File: src/rtl/mux_rr_feeder_if.sv
// Handshake and data bundle between the four input channels, the feeder and the 4:1 bus multiplexer.
// Latency: none; wires only.
// Backpressure: carries in_ready per channel and out_ready from downstream.
interface mux_rr_feeder_if #(
    parameter int BUS_WIDTH = 5
);
    logic [3:0]           in_valid;
    logic [BUS_WIDTH-1:0] in_data0;
    logic [BUS_WIDTH-1:0] in_data1;
    logic [BUS_WIDTH-1:0] in_data2;
    logic [BUS_WIDTH-1:0] in_data3;
    logic [3:0]           in_ready;
    logic [BUS_WIDTH-1:0] D0;
    logic [BUS_WIDTH-1:0] D1;
    logic [BUS_WIDTH-1:0] D2;
    logic [BUS_WIDTH-1:0] D3;
    logic [1:0]           sel;
    logic                 out_valid;
    logic                 out_ready;
    logic [2:0]           pending;

    // Environment side: producers on the four channels plus the downstream consumer.
    modport master (
        output in_valid, in_data0, in_data1, in_data2, in_data3, out_ready,
        input  in_ready, D0, D1, D2, D3, sel, out_valid, pending
    );

    // Feeder side.
    modport slave (
        input  in_valid, in_data0, in_data1, in_data2, in_data3, out_ready,
        output in_ready, D0, D1, D2, D3, sel, out_valid, pending
    );
endinterface

File: src/rtl/mux_rr_feeder.sv
// Four one-entry channel buffers feeding a 4:1 mux, with round-robin sel and an output valid/ready handshake.
// Latency: 2 edges minimum from in_valid to out_valid (capture, then grant); back-to-back grants while several are full.
// Backpressure: out_ready low freezes sel/out_valid/D; a full channel drops in_ready until its word is transferred.
module mux_rr_feeder #(
    parameter int BUS_WIDTH = 5
) (
    input  logic           clk,
    input  logic           rst_n,
    mux_rr_feeder_if.slave bus
);

    typedef enum logic {
        IDLE  = 1'b0,
        GRANT = 1'b1
    } state_t;

    state_t               state;
    logic [3:0]           full;
    logic [3:0]           full_nx;
    logic [3:0]           capture;
    logic [3:0]           grant_mask;
    logic [3:0]           release_mask;
    logic [BUS_WIDTH-1:0] dreg    [4];
    logic [BUS_WIDTH-1:0] in_word [4];
    logic [1:0]           sel_q;
    logic [1:0]           ptr;
    logic                 out_valid_q;
    logic [2:0]           pending_q;
    logic                 xfer;
    logic [2:0]           pick_idle;
    logic [2:0]           pick_next;

    // Returns {found, index} of the first set bit of f scanning start, start+1, ... modulo 4.
    function automatic logic [2:0] first_full(input logic [3:0] f, input logic [1:0] start);
        logic [2:0] res;
        logic [1:0] idx;
        res = 3'b000;
        // Scan from the far end so the nearest hit to start is the one that sticks.
        for (int k = 3; k >= 0; k--) begin
            idx = start + 2'(k);
            if (f[idx]) begin
                res = {1'b1, idx};
            end
        end
        return res;
    endfunction

    function automatic logic [2:0] popcount4(input logic [3:0] f);
        return {2'b00, f[0]} + {2'b00, f[1]} + {2'b00, f[2]} + {2'b00, f[3]};
    endfunction

    // Capture/release decode and next-grant search; eligibility uses the flags as they stand this cycle.
    always_comb begin
        in_word[0]   = bus.in_data0;
        in_word[1]   = bus.in_data1;
        in_word[2]   = bus.in_data2;
        in_word[3]   = bus.in_data3;
        capture      = bus.in_valid & ~full;
        xfer         = (state == GRANT) && bus.out_ready;
        grant_mask   = 4'b0001 << sel_q;
        release_mask = xfer ? grant_mask : 4'b0000;
        full_nx      = (full & ~release_mask) | capture;
        pick_idle    = first_full(full, ptr);
        pick_next    = first_full(full & ~grant_mask, sel_q + 2'd1);
    end

    // Holding registers, occupancy flags and their registered popcount.
    always_ff @(posedge clk or negedge rst_n) begin
        if (!rst_n) begin
            full      <= 4'b0000;
            pending_q <= 3'd0;
            for (int i = 0; i < 4; i++) begin
                dreg[i] <= '0;
            end
        end else begin
            full      <= full_nx;
            pending_q <= popcount4(full_nx);
            for (int i = 0; i < 4; i++) begin
                if (capture[i]) begin
                    dreg[i] <= in_word[i];
                end
            end
        end
    end

    // Grant FSM: picks the next full channel in rotating order and holds it until downstream accepts.
    always_ff @(posedge clk or negedge rst_n) begin
        if (!rst_n) begin
            state       <= IDLE;
            sel_q       <= 2'd0;
            ptr         <= 2'd0;
            out_valid_q <= 1'b0;
        end else begin
            case (state)
                IDLE: begin
                    if (pick_idle[2]) begin
                        sel_q       <= pick_idle[1:0];
                        out_valid_q <= 1'b1;
                        state       <= GRANT;
                    end
                end
                GRANT: begin
                    if (bus.out_ready) begin
                        ptr <= sel_q + 2'd1;
                        if (pick_next[2]) begin
                            sel_q <= pick_next[1:0];
                        end else begin
                            out_valid_q <= 1'b0;
                            state       <= IDLE;
                        end
                    end
                end
            endcase
        end
    end

    assign bus.in_ready  = ~full;
    assign bus.D0        = dreg[0];
    assign bus.D1        = dreg[1];
    assign bus.D2        = dreg[2];
    assign bus.D3        = dreg[3];
    assign bus.sel       = sel_q;
    assign bus.out_valid = out_valid_q;
    assign bus.pending   = pending_q;

endmodule
File: src/flat_wrapper.sv
// flat-port wrapper written by rule: the top's interface ports become plain ports
module mux_rr_feeder_flat 
#(
    parameter int BUS_WIDTH = 5
)
  (clk, rst_n, bus_in_valid, bus_in_data0, bus_in_data1, bus_in_data2, bus_in_data3, bus_out_ready, bus_in_ready, bus_D0, bus_D1, bus_D2, bus_D3, bus_sel, bus_out_valid, bus_pending);
  mux_rr_feeder_if #(.BUS_WIDTH(BUS_WIDTH)) bus_i ();
  input  logic clk;
  input  logic rst_n;
  input wire logic [$bits(bus_i.in_valid)-1:0] bus_in_valid;
  input wire logic [$bits(bus_i.in_data0)-1:0] bus_in_data0;
  input wire logic [$bits(bus_i.in_data1)-1:0] bus_in_data1;
  input wire logic [$bits(bus_i.in_data2)-1:0] bus_in_data2;
  input wire logic [$bits(bus_i.in_data3)-1:0] bus_in_data3;
  input wire logic [$bits(bus_i.out_ready)-1:0] bus_out_ready;
  output wire logic [$bits(bus_i.in_ready)-1:0] bus_in_ready;
  output wire logic [$bits(bus_i.D0)-1:0] bus_D0;
  output wire logic [$bits(bus_i.D1)-1:0] bus_D1;
  output wire logic [$bits(bus_i.D2)-1:0] bus_D2;
  output wire logic [$bits(bus_i.D3)-1:0] bus_D3;
  output wire logic [$bits(bus_i.sel)-1:0] bus_sel;
  output wire logic [$bits(bus_i.out_valid)-1:0] bus_out_valid;
  output wire logic [$bits(bus_i.pending)-1:0] bus_pending;
  assign bus_i.in_valid = bus_in_valid;
  assign bus_i.in_data0 = bus_in_data0;
  assign bus_i.in_data1 = bus_in_data1;
  assign bus_i.in_data2 = bus_in_data2;
  assign bus_i.in_data3 = bus_in_data3;
  assign bus_i.out_ready = bus_out_ready;
  assign bus_in_ready = bus_i.in_ready;
  assign bus_D0 = bus_i.D0;
  assign bus_D1 = bus_i.D1;
  assign bus_D2 = bus_i.D2;
  assign bus_D3 = bus_i.D3;
  assign bus_sel = bus_i.sel;
  assign bus_out_valid = bus_i.out_valid;
  assign bus_pending = bus_i.pending;
  mux_rr_feeder #(.BUS_WIDTH(BUS_WIDTH)) u_core (.clk(clk), .rst_n(rst_n), .bus(bus_i));
endmodule
File: config.mk
export PLATFORM = ihp-sg13g2
export DESIGN_NAME = mux_rr_feeder_flat
export DESIGN_NICKNAME = d
export VERILOG_FILES = /design/src/rtl/mux_rr_feeder_if.sv /design/src/rtl/mux_rr_feeder.sv /design/src/flat_wrapper.sv
export SDC_FILE = /design/constraint.sdc
export NUM_CORES = 1
export LEC_CHECK = 0
export BUFFER_PORTS_ARGS = -buffer_cell sg13g2_buf_4
export CAP_MARGIN = 10
export CORE_MARGIN = 17
export CORE_UTILIZATION = 47
export CTS_CLUSTER_DIAMETER = 100
export DETAILED_ROUTE_END_ITERATION = 16
export PLACE_DENSITY = 0.8
export SYNTH_ARGS = -nofsm -noshare
export SYNTH_HDL_FRONTEND = slang
export SYNTH_SLANG_ARGS = --single-unit
File: constraint.sdc
create_clock -name clk -period 0.9 [get_ports clk]
set_input_delay 0.09 -clock clk [delete_from_list [all_inputs] [get_ports clk]]
set_output_delay 0.09 -clock clk [all_outputs]
set_load 0.03 [all_outputs]
After elaboration in Yosys (flattened, before gate mapping)
Cells that the tools add are included.
{"block": "classes", "n_addsub": 10, "n_lt_le_gt_ge": 8, "n_eq_ne": 4, "shifts": 1, "n_mux": 37, "n_bitwise": 8, "reduce_logical": 4}
{"operator": "$lt 2x3->1 const B", "n": 8}
{"operator": "$mux 3", "n": 8}
{"operator": "$bmux 1 s2", "n": 8}
{"operator": "$mux 1", "n": 14}
{"operator": "$and 4x4->4", "n": 3}
{"operator": "$not 4->4", "n": 3}
{"operator": "$add 2x2->2 const B", "n": 4}
{"operator": "$add 2x1->2 const B", "n": 3}
{"operator": "$add 3x1->3", "n": 2}
{"operator": "$mux 2", "n": 3}
{"operator": "$ne 2x2->1 const B", "n": 3}
{"operator": "$reduce_and 3->1", "n": 2}
{"operator": "$mux 4", "n": 1}
{"operator": "$or 4x4->4", "n": 1}
{"operator": "$pmux 1 s2", "n": 2}
{"operator": "$pmux 2 s2", "n": 1}
{"operator": "$shl 1x2->4 const A", "n": 1}
{"operator": "$add 1x1->2", "n": 1}
{"operator": "$ne 2x1->1 const B", "n": 1}
{"operator": "$reduce_and 2->1", "n": 1}
{"operator": "$logic_and 1x1->1", "n": 1}
{"operator": "$not 1->1", "n": 1}
{"block": "totals", "ff_bits": 33, "output_inout_bits": 30, "elab_cells": 82}

Depth between registers and ports, before layout
Gate-level depths: netlist of run 1.
{"block": "logic_depth", "depth_word": 12, "mapped_depth": 6, "mapped_depth_nobuf": 5}

Worst setup path before layout of run 1
No wires, ideal clock.
{"block": "synth_timing", "path_kind": "reg2reg", "start": "register u_core.sel_q[1] (netlist: u_core.bus.sel[1])", "end": "register u_core.pending_q[1] (netlist: u_core.bus.pending[1])", "setup_time_ps": 138, "arrival_time_ps": 936, "required_ps": 762, "setup_slack_ps": -173, "stages_incl_launch_ff": 7, "cell_sequence": "dfrbpq_1 > buf_8 > nand4_1 > a21oi_1 > a21oi_1 > and3_2 > a221oi_1"}
{"block": "synth_between", "elab_chain_len": 8}
{"element": "start: declaration", "line_no": "mux_rr_feeder.sv:25", "text": "logic [1:0] sel_q;"}
{"element": "start signal: assignment", "line_no": "mux_rr_feeder.sv:97", "text": "sel_q <= pick_idle[1:0];"}
{"element": "start signal: assignment", "line_no": "mux_rr_feeder.sv:106", "text": "sel_q <= pick_next[1:0];"}
{"element": "$shl 1x2->4 (*)", "line_no": "mux_rr_feeder.sv:60", "text": "grant_mask = 4'b0001 << sel_q;"}
{"element": "$mux 4 (*)", "line_no": "mux_rr_feeder.sv:61", "text": "release_mask = xfer ? grant_mask : 4'b0000;"}
{"element": "$not 4->4 (*)", "line_no": "mux_rr_feeder.sv:62", "text": "full_nx = (full & ~release_mask) | capture;"}
{"element": "$and 4x4->4 (*)", "line_no": "mux_rr_feeder.sv:62"}
{"element": "$or 4x4->4 (*)", "line_no": "mux_rr_feeder.sv:62"}
{"element": "$add 1x1->2", "line_no": "mux_rr_feeder.sv:49", "text": "return {2'b00, f[0]} + {2'b00, f[1]} + {2'b00, f[2]} + {2'b00, f[3]};"}
{"element": "$add 3x1->3", "line_no": "mux_rr_feeder.sv:49"}
{"element": "$add 3x1->3 (*)", "line_no": "mux_rr_feeder.sv:49"}
{"element": "end signal: assignment", "line_no": "mux_rr_feeder.sv:77", "text": "pending_q <= popcount4(full_nx);"}
{"element": "end: declaration", "line_no": "mux_rr_feeder.sv:28", "text": "logic [2:0] pending_q;"}
Every way passes the cells marked *; elsewhere a longest branch is shown, timed or not.
A chain may end at the register's enable or synchronous reset.

Final worst setup path of run 1
{"block": "layout_timing", "start": "register u_core.sel_q[0] (netlist: u_core.bus.sel[0])", "end": "register u_core.sel_q[1] (netlist: u_core.bus.sel[1])"}
{"block": "layout_between", "elab_chain_len": 12}
{"element": "parallel branches: the longest is 8 deep, another holds $add 2x1->2"}
{"element": "$mux 3 (*)", "line_no": "mux_rr_feeder.sv:41", "text": "if (f[idx]) begin"}
{"element": "$mux 2", "line_no": "mux_rr_feeder.sv:105", "text": "if (pick_next[2]) begin"}
{"element": "$mux 2", "line_no": "mux_rr_feeder.sv:103", "text": "if (bus.out_ready) begin"}
{"element": "$pmux 2 s2", "line_no": "mux_rr_feeder.sv:94", "text": "case (state)"}
Mark *: on every way between the ends. The select of a mux whose other input is x is not followed.

==> results of run 1 <==
-- cell type report --
type                    count  area, um2
fillers                   262       1670
flip-flops and latches     33       1620
repair buffers            113       1310
multi-input cells         101       1200
clock buffers               9        131
inverters                  10       56.2
clock inverters             7       38.1
-- cells by family after synthesis --
family / synth area share (%)
AO/OA/AOI/OAI: 10.2
buffers and inverters: 6.94
AND/OR/NAND/NOR: 14.4
XOR/XNOR: 1.45
multiplexers: 13.3
flip-flops: 53.8
-- layer usage --
layer,share of wire (%),vias to the layer above
Metal1,-,788
Metal2,53,713
Metal3,40,75
Metal4,6.5,3
Metal5,0.48,-
-- power by group through the flow --
stage | Clock, mW | Combinational (mW) | Sequential (mW)
floorplan | 0 | 1.55 | 3.72
global placement | 0 | 3.30 | 3.28
global route | 0.837 | 3.89 | 3.37
detailed placement | 0 | 3.37 | 3.32
finish | 0.764 | 3.63 | 3.32
CTS | 0.776 | 3.48 | 3.31
-- cell usage in the layout (no fill, tap or decap), drive strengths merged, types with 4 or more instances in the layout --
| master | Yosys | routed |
|---|---|---|
| nand2b | 6 | 6 |
| nor2b | 6 | 6 |
| o21ai | 9 | 9 |
| mux2 | 22 | 22 |
| a21oi | 11 | 11 |
| nand2 | 9 | 9 |
| dfrbpq | 33 | 33 |
| nor2 | 8 | 8 |
| inv | 10 | 17 |
| nand3 | 8 | 8 |
| a22oi | 4 | 4 |
| buf | 7 | 122 |
-- critical path: cells and delay by family (launching register included) --
family	cells	cell delay, ns
compound gates	2	0.24
buf+inv	2	0.22
flops	1	0.21
mux	1	0.13
simple gates	2	0.18
-- state kept, by name (all words and copies together) (netlist names) --
register              cells
u_core.bus.D0             5
u_core.bus.D2             5
u_core.state              1
u_core.full               4
u_core.bus.D1             5
u_core.bus.pending        3
u_core.bus.sel            2
u_core.bus.out_valid      1
u_core.ptr                2
u_core.bus.D3             5
-- per-stage QoR --
stage | hold WS (ns) | setup TNS, ns | power [mW] | setup WS, ns
floorplan | 0.187 | -0.277 | 5.27 | -0.0906
global placement | 0.284 | -0.414 | 6.58 | -0.110
detailed placement | 0.285 | -0.637 | 6.69 | -0.137
CTS | 0.0525 | -0.771 | 7.56 | -0.152
global route | 0.0412 | -1.67 | 8.10 | -0.274
finish | 0.0588 | -1.12 | 7.71 | -0.195
-- worst min path at each step --
stage,end,slack (ns),cells past startpoint
final,u_core.bus.D1[0],0.06,2
after global routing,u_core.bus.D0[0],0.04,2
after global placement,u_core.bus.D0[2],0.28,2
after detailed placement,u_core.bus.D1[0],0.28,2
after CTS,u_core.bus.D1[0],0.05,2
after floorplan,u_core.bus.D0[0],0.19,0
-- repair_timing --
action / CTS / global route
resized for setup: 5 / 8
pin swaps: 2 / 5
setup buffers: 6 / 5
endpoints found under the setup margin: 14 / 24
gates cloned: 0 / 0
==> impl_metrics.tcl, run 1 <==
set metrics [dict create \
    cpMaxStageDelayCell "dfrbpq_2" \
    die_w_um 114 \
    drtIter0Drc 148 \
    status "finished with violations" \
    ys_seq_area_share_pct 53.8 \
    grt.metal3_usage_pct 10.1 \
    finalNetCount 295 \
    vdd_drop_max_uv 30300 \
    die_y_um 114 \
    leakage_nw 143 \
    rsz0062_at_grt "yes" \
    start_util_pct 49.9 \
    synth_cell_types 27 \
    critPathLaunch "u_core.bus.sel[0]" \
    min-delay-start "bus_in_data1[0]" \
    p_int_mw 5.20 \
    grt-busiest-layer "Metal2" \
    finalHoldViolCount 0 \
    r2r_end "u_core.bus.sel[1]" \
    crit_chain "buf_2 > nor4_2 > a221oi_1 > o21ai_1 > buf_1 > nand2_1 > mux2_1" \
    numPortBuffers 56 \
    ys_warn_count 1 \
    via_per_inst 5.78 \
    gp_congestion 0.488 \
    tap_cells 0 \
    critPathCaptureType "flop" \
    critical_path_required_ns 1.01 \
    grtUsagemetal2_pct 20.9 \
    r2r_cells 7 \
    final_area_mm2 0.00436 \
    drive_gt1_share_pct 34.8 \
    crit_path_max_fanout 5 \
    crit_type "flop to flop" \
    clockBufferDepth 2 \
    period_share_pct 122 \
    max-cap-violations 0 \
    track_usage_pct 7.43 \
    drv_fanout 0 \
    finalWirelength_um 6890 \
    yosysMostFrequentCell "dfrbpq_1" \
    dp_hpwl_um 5260 \
    synth_commonest_cells "dfrbpq_1 (33), mux2_1 (22), a21oi_1 (11)" \
    area_delta_synth_final_pct 44.9 \
    p_per_area_mw_per_mm2 1770 \
    io-pin-count 57 \
    clkTransAtPathRegs_ns 0.05 \
    drt-metal2-wl_um 3640 \
    fp.coreArea_mm2 0.00602 \
    fin_util_pct 72.3 \
    syn_avg_cell_area_um2 19.9 \
    ant_nets 0 \
    rr_startpoint "u_core.bus.sel[0]" \
    ctsHoldBuffers 0 \
    cts-buffers-inserted 9 \
    ys.flop_type "dfrbpq_1" \
    power_switching_mw 2.51 \
    diodes 0 \
    numClockSinks 33 \
    fin_crit_ns 1.09 \
    die-area_mm2 0.0130 \
    finalMaxSlewViolations 0 \
    setup_viol 8 \
    r2r_setup_slack_ns -0.19 \
    cts_htree_levels 3 \
    rows 20 \
    fin_ws_ns -0.195 \
    netlist.area_leader.share_pct 53.8 \
    first_global_vias 1569 \
    wl_metal3_um 2760 \
    clockPowerShare_pct 9.9 \
    wl_metal4_um 451 \
    first_pass_iters 4 \
    ys_ff_latch 33 \
    p_seq_share_pct 43.0 \
    gr-usage-metal4_pct 0 \
    swShare_pct 32.6 \
    max-slew-margin-rel_pct 91.2 \
    synth_area_leaders "dfrbpq_1 (54%), mux2_1 (13%), a21oi_1 (3.3%), o21ai_1 (2.7%), nand3_1 (2.4%)" \
    synth_top_area_cell "dfrbpq_1" \
    max_stage_delay_ns 0.21 \
    clk_latency_ns 0.23 \
    syn-cell-area_mm2 0.00301 \
    grt_pass1_wl_um 10400 \
    vias 1579 \
    cts_tree "done" \
    critPathCapture "u_core.bus.sel[1]" \
    failed_checks "setup timing" \
    start_kind "flop" \
    worst_slew_pin_slew_ns 0.221 \
    stdcell_count 273 \
    antenna_found_initial 0 \
    grt-ovfl-total 0 \
    syn-num-nets 178 \
    grt_max_degree 9 \
    dp_cells 246 \
    worstHoldPathType "input pin to flop" \
    fmax_ghz 0.913 \
    cts_root_buf "buf_4" \
    drc_errors 0 \
    placed_area_mm2 0.00405 \
    wire_per_inst_um 25.2 \
    pwr-share-comb_pct 47.1 \
    critPathArrivalTime_ns 1.21 \
    clock_skew_ns 0.0102 \
    synthCells 151 \
]
Note: power is estimated with default switching activity, not from simulation.
==> run 2: changes to the inputs <==
--- a/config.mk
+++ b/config.mk
@@ -12,6 +12,7 @@
 export CTS_CLUSTER_DIAMETER = 100
 export DETAILED_ROUTE_END_ITERATION = 16
 export PLACE_DENSITY = 0.8
+export REMOVE_ABC_BUFFERS = 1
 export SYNTH_ARGS = -nofsm -noshare
 export SYNTH_HDL_FRONTEND = slang
 export SYNTH_SLANG_ARGS = --single-unit
==> run 2 against run 1 <==
Effect of this change: highest routed layer is now Metal4; critical path type unchanged; register-to-register slack better by 0.05 ns; largest power group unchanged; the run still ends with setup timing unresolved; design area is 0.42% lower; first-iteration DRC count down 2.7%.
==> impl_metrics.tcl, run 2 (synthesis gave the netlist of run 1 again) <==
set metrics [dict create \
    status "finished with violations" \
    failed_checks "setup timing" \
    fmax_ghz 0.955 \
    tap_cells 0 \
    drv_fanout 0 \
    fin_util_pct 72.0 \
    die_w_um 114 \
    finalMaxSlewViolations 0 \
    drc_errors 0 \
    crit_type "flop to flop" \
    rows 20 \
    vdd_drop_max_uv 15100 \
    io-pin-count 57 \
    rsz0062_at_grt "yes" \
    start_util_pct 49.9 \
    p_seq_share_pct 43.4 \
    grt_max_degree 9 \
    finalNetCount 292 \
    fin_ws_ns -0.147 \
    p_int_mw 5.16 \
    drtIter0Drc 144 \
    max-cap-violations 0 \
    fin_crit_ns 1.05 \
    worstHoldPathType "input pin to flop" \
    numClockSinks 33 \
    stdcell_count 270 \
    grt-ovfl-total 0 \
    crit_path_max_fanout 6 \
    critPathArrivalTime_ns 1.15 \
    final_cell_mix "buf_4 (64), buf_1 (40), dfrbpq_1 (29), mux2_1 (22), inv_1 (15)" \
    clock_skew_ns 0.00381 \
    dp_cells 245 \
    finalHoldViolCount 0 \
    area_delta_synth_final_pct 44.3 \
    power_switching_mw 2.46 \
    max-slew-margin-rel_pct 91.5 \
    critPathLaunch "u_core.bus.sel[1]" \
    critical_path_required_ns 1.01 \
    setup_viol 7 \
    fill_cells 271 \
    numPortBuffers 56 \
    dp_hpwl_um 5120 \
    cts_root_buf "buf_4" \
    clockBufferDepth 2 \
    cts_htree_levels 3 \
    track_usage_pct 7.31 \
    first_global_vias 1579 \
    via_per_inst 5.56 \
    p_per_area_mw_per_mm2 1760 \
    leakage_nw 143 \
    start_kind "flop" \
    gp_congestion 0.475 \
    fin_tns_setup_ns -0.803 \
    clkTransAtPathRegs_ns 0.04 \
    cts_tree "done" \
    swShare_pct 32.2 \
    rr_startpoint "u_core.bus.sel[1]" \
    min-delay-start "bus_in_data0[0]" \
    first_pass_iters 4 \
    worst_slew_pin_slew_ns 0.212 \
    final_common_cell "buf_4" \
    antenna_found_initial 0 \
    diodes 0 \
    grt_pass1_wl_um 10300 \
    cts-buffers-inserted 9 \
    pwr-share-comb_pct 46.8 \
    finalWirelength_um 6630 \
    clockPowerShare_pct 9.8 \
    vias 1501 \
    wire_per_inst_um 24.6 \
    ant_nets 0 \
    clk_latency_ns 0.22 \
    critPathCaptureType "flop" \
    r2r_setup_slack_ns -0.15 \
    period_share_pct 116 \
    die_y_um 114 \
    drive_gt1_share_pct 37.0 \
    fp.coreArea_mm2 0.00602 \
    die-area_mm2 0.0130 \
]
## run 2: repair_timing
item / 4_1_cts / 5_1_grt
pin swaps: 14 / 6
setup endpoints to repair: 10 / 23
resized for setup: 9 / 14
setup buffers: 6 / 3
hold buffers: 0 / 0
## run 2: final timing paths
check | end | cells past startpoint
min in group asynchronous | u_core.bus.D0[2] | 1
min reg2reg | u_core.bus.D1[2] | 1
min | u_core.bus.D0[0] | 2
max | u_core.bus.sel[0] | 6
max in group asynchronous | u_core.bus.D3[4] | 2
max reg2reg | u_core.bus.sel[0] | 6
## run 2: layout make-up
class	instances	area, um2	area share, %
clock buffers	9	131	3.01
clock inverters	7	38.1	0.878
inverters	10	58.1	1.34
multi-input cells	101	1200	27.8
flip-flops and latches	33	1620	37.4
repair buffers	110	1280	29.6
## run 2: power groups by stage
stage               clock, mW  combinational (mW)  sequential, mW
floorplan                   0                1.20            3.83
global placement            0                3.22            3.26
detailed placement          0                3.30            3.30
CTS                     0.772                3.42            3.31
global route            0.828                3.83            3.38
finish                  0.750                3.56            3.30
## run 2: worst max-delay path: stages (launching register included)
cell and delay (ns):
dfrbpq_2 0.21, buf_1 0.08, nor2b_2 0.04, a221oi_1 0.17, o21ai_1 0.13, a22oi_1 0.12, mux2_1 0.18
## run 2: per-layer routing
| layer | vias up | wire [um] | track usage [%] |
|---|---|---|---|
| Metal5 | - | 0 | 0 |
| Metal4 | 0 | 189 | 0.185 |
| Metal3 | 34 | 2900 | 11.1 |
| Metal2 | 686 | 3550 | 18.8 |
| Metal1 | 781 | - | - |
## run 2: stage by stage
| step | total power, mW | cell area (um2) | worst slack, ns | hold slack, ns |
|---|---|---|---|---|
| 2_1_floorplan | 5.03 | 2850 | -0.246 | 0.187 |
| 3_3_place_gp | 6.48 | 4020 | -0.0953 | 0.284 |
| 3_5_place_dp | 6.61 | 4020 | -0.181 | 0.288 |
| 4_1_cts | 7.49 | 4260 | -0.137 | 0.0518 |
| 5_1_grt | 8.04 | 4340 | -0.196 | 0.0356 |
| 6_report | 7.62 | 4340 | -0.147 | 0.0616 |
==> run 3: changes to the inputs <==
--- a/config.mk
+++ b/config.mk
@@ -8,10 +8,10 @@
 export BUFFER_PORTS_ARGS = -buffer_cell sg13g2_buf_4
 export CAP_MARGIN = 10
 export CORE_MARGIN = 17
-export CORE_UTILIZATION = 47
+export CORE_UTILIZATION = 52
 export CTS_CLUSTER_DIAMETER = 100
 export DETAILED_ROUTE_END_ITERATION = 16
-export PLACE_DENSITY = 0.8
+export PLACE_DENSITY = 0.84
 export REMOVE_ABC_BUFFERS = 1
 export SYNTH_ARGS = -nofsm -noshare
 export SYNTH_HDL_FRONTEND = slang
==> constraint.sdc (replaced) <==
create_clock -name clk -period 1 [get_ports clk]
set_input_delay 0.1 -clock clk [delete_from_list [all_inputs] [get_ports clk]]
set_output_delay 0.1 -clock clk [all_outputs]
set_load 0.03 [all_outputs]
==> run 3 against run 2 <==
Effect of this change: the flow still finishes with violations (setup timing); design area decreased by 3.7%; critical path depth is 1 higher; clock-buffer cell count is the same; non-clock buffer count is 13 lower; sequential share of layout area grew 1.4 points; clock power fell by 9.6%; flip-flop and latch count unchanged; cell count shrank 4.8%; utilization increased by 5.2 points; global-route usage increased by 0.65 points; register-to-register slack better by 0.06 ns; clock skew rose by 0.0029 ns; critical path type unchanged; critical endpoint is now u_core.bus.pending[1]; largest power group unchanged.
==> impl_metrics.tcl, run 3 (synthesis gave the netlist of run 1 again) <==
set metrics [dict create \
    tap_cells 0 \
    ff_latch_area_mm2 0.00162 \
    critPathArrivalTime_ns 1.18 \
    finalMaxSlewViolations 0 \
    grt-ovfl-total 0 \
    clockBufferDepth 2 \
    critPathCaptureType "flop" \
    finalWirelength_um 6530 \
    die_w_um 110 \
    critPathLaunch "u_core.bus.sel[1]" \
    clk_latency_ns 0.22 \
    numClockSinks 33 \
    vdd_drop_max_uv 15000 \
    cts_root_buf "buf_4" \
    drv_fanout 0 \
    track_usage_pct 7.95 \
    multi_input_area_mm2 0.00119 \
    drtIter0Drc 116 \
    crit_path_max_fanout 6 \
    drc_errors 0 \
    fin_crit_ns 1.09 \
    status "finished with violations" \
    io-pin-count 57 \
    ant_nets 0 \
    rr_startpoint "u_core.bus.sel[1]" \
    fill_cells 211 \
    rows 19 \
    die_y_um 110 \
    final_cell_mix "buf_4 (65), buf_1 (35), dfrbpq_1 (29), mux2_1 (22), inv_1 (17)" \
    dp_slack_ns -0.118 \
    critical_path_required_ns 1.09 \
    fp.coreArea_mm2 0.00541 \
    final_common_cell "buf_4" \
    grt_pass1_wl_um 10300 \
    dp_hpwl_um 5060 \
    clkTransAtPathRegs_ns 0.04 \
    p_per_area_mw_per_mm2 1600 \
    area_delta_synth_final_pct 38.9 \
    wire_per_inst_um 25.4 \
    worstHoldPathType "input pin to flop" \
    min-delay-start "bus_in_data2[0]" \
    cts_tree "done" \
    cts-buffers-inserted 9 \
    setup_viol 5 \
    finalNetCount 279 \
    holdWs_ns 0.0635 \
    grt_max_degree 9 \
    crit_type "flop to flop" \
    fmax_ghz 0.917 \
    max-cap-violations 0 \
    first_pass_iters 4 \
    clock_skew_ns 0.00666 \
    leakage_nw 116 \
    via_per_inst 5.84 \
    worst_slew_pin_slew_ns 0.288 \
    cts_htree_levels 3 \
    first_global_vias 1518 \
    failed_checks "setup timing" \
    start_kind "flop" \
    max-slew-margin-rel_pct 88.5 \
    diodes 0 \
    finalHoldViolCount 0 \
    gp_congestion 0.504 \
    die-area_mm2 0.0121 \
    drive_gt1_share_pct 33.9 \
    fin_ws_ns -0.0909 \
    period_share_pct 109 \
    vias 1501 \
    numPortBuffers 56 \
    start_util_pct 55.5 \
    rsz0062_at_grt "yes" \
    antenna_found_initial 0 \
]
## run 3: worst max-delay path, cell delays in order (launching register included)
cell and delay, ns:
dfrbpq_2 0.23, buf_2 0.10, nand2b_1 0.09, o21ai_1 0.18, buf_1 0.12, nand3_1 0.08, o21ai_1 0.06, a221oi_1 0.09
## run 3: area by class of cell
type | count | share of cell area [%]
clock buffer | 9 | 3.13
clock inverter | 7 | 0.912
inverter | 10 | 1.30
multi-input combinational | 101 | 28.6
sequential | 33 | 38.9
timing repair buffer | 97 | 27.2
## run 3: path summary, 6_finish.rpt
kind / endpoint / slack [ns] / cells past startpoint
hold / removal: u_core.bus.D2[0] / 0.06 / 2
setup / recovery: u_core.bus.pending[1] / -0.09 / 7
min in group asynchronous: u_core.bus.D1[1] / 0.09 / 1
hold reg to reg: u_core.bus.D3[1] / 0.32 / 1
max in group asynchronous: u_core.full[2] / 0.61 / 2
setup reg to reg: u_core.bus.pending[1] / -0.09 / 7
## run 3: layer usage
| layer | up-vias | track usage [%] | routed length (um) |
|---|---|---|---|
| Metal1 | 756 | - | - |
| Metal2 | 677 | 21.7 | 3440 |
| Metal3 | 66 | 11.0 | 2730 |
| Metal4 | 2 | 0.594 | 356 |
| Metal5 | - | 0 | 5 |
## run 3: repair_timing
item,CTS,global route
endpoints found under the setup margin,7,8
setup buffers,6,1
hold buffers,0,0
gates resized for setup,6,2
pin swaps,10,8
## run 3: power breakdown
| part | internal [mW] | switching (mW) | total [mW] |
|---|---|---|---|
| registers | 2.67 | 0.289 | 2.96 |
| clock network | 0.350 | 0.328 | 0.678 |
| logic | 1.48 | 1.58 | 3.05 |
| total | 4.50 | 2.19 | 6.69 |
## run 3: metrics by stage
stage	total power, mW	setup TNS [ns]	util (%)	area [um2]	std cells
after global routing	7.06	-0.794	77.2	4180	257
after detailed placement	5.90	-0.424	72.7	3940	234
after global placement	5.77	-0.0271	72.7	3940	234
after floorplan	4.53	-0.505	-	2850	144
final	6.69	-0.309	77.2	4180	257
after CTS	6.66	-0.156	76.9	4160	256
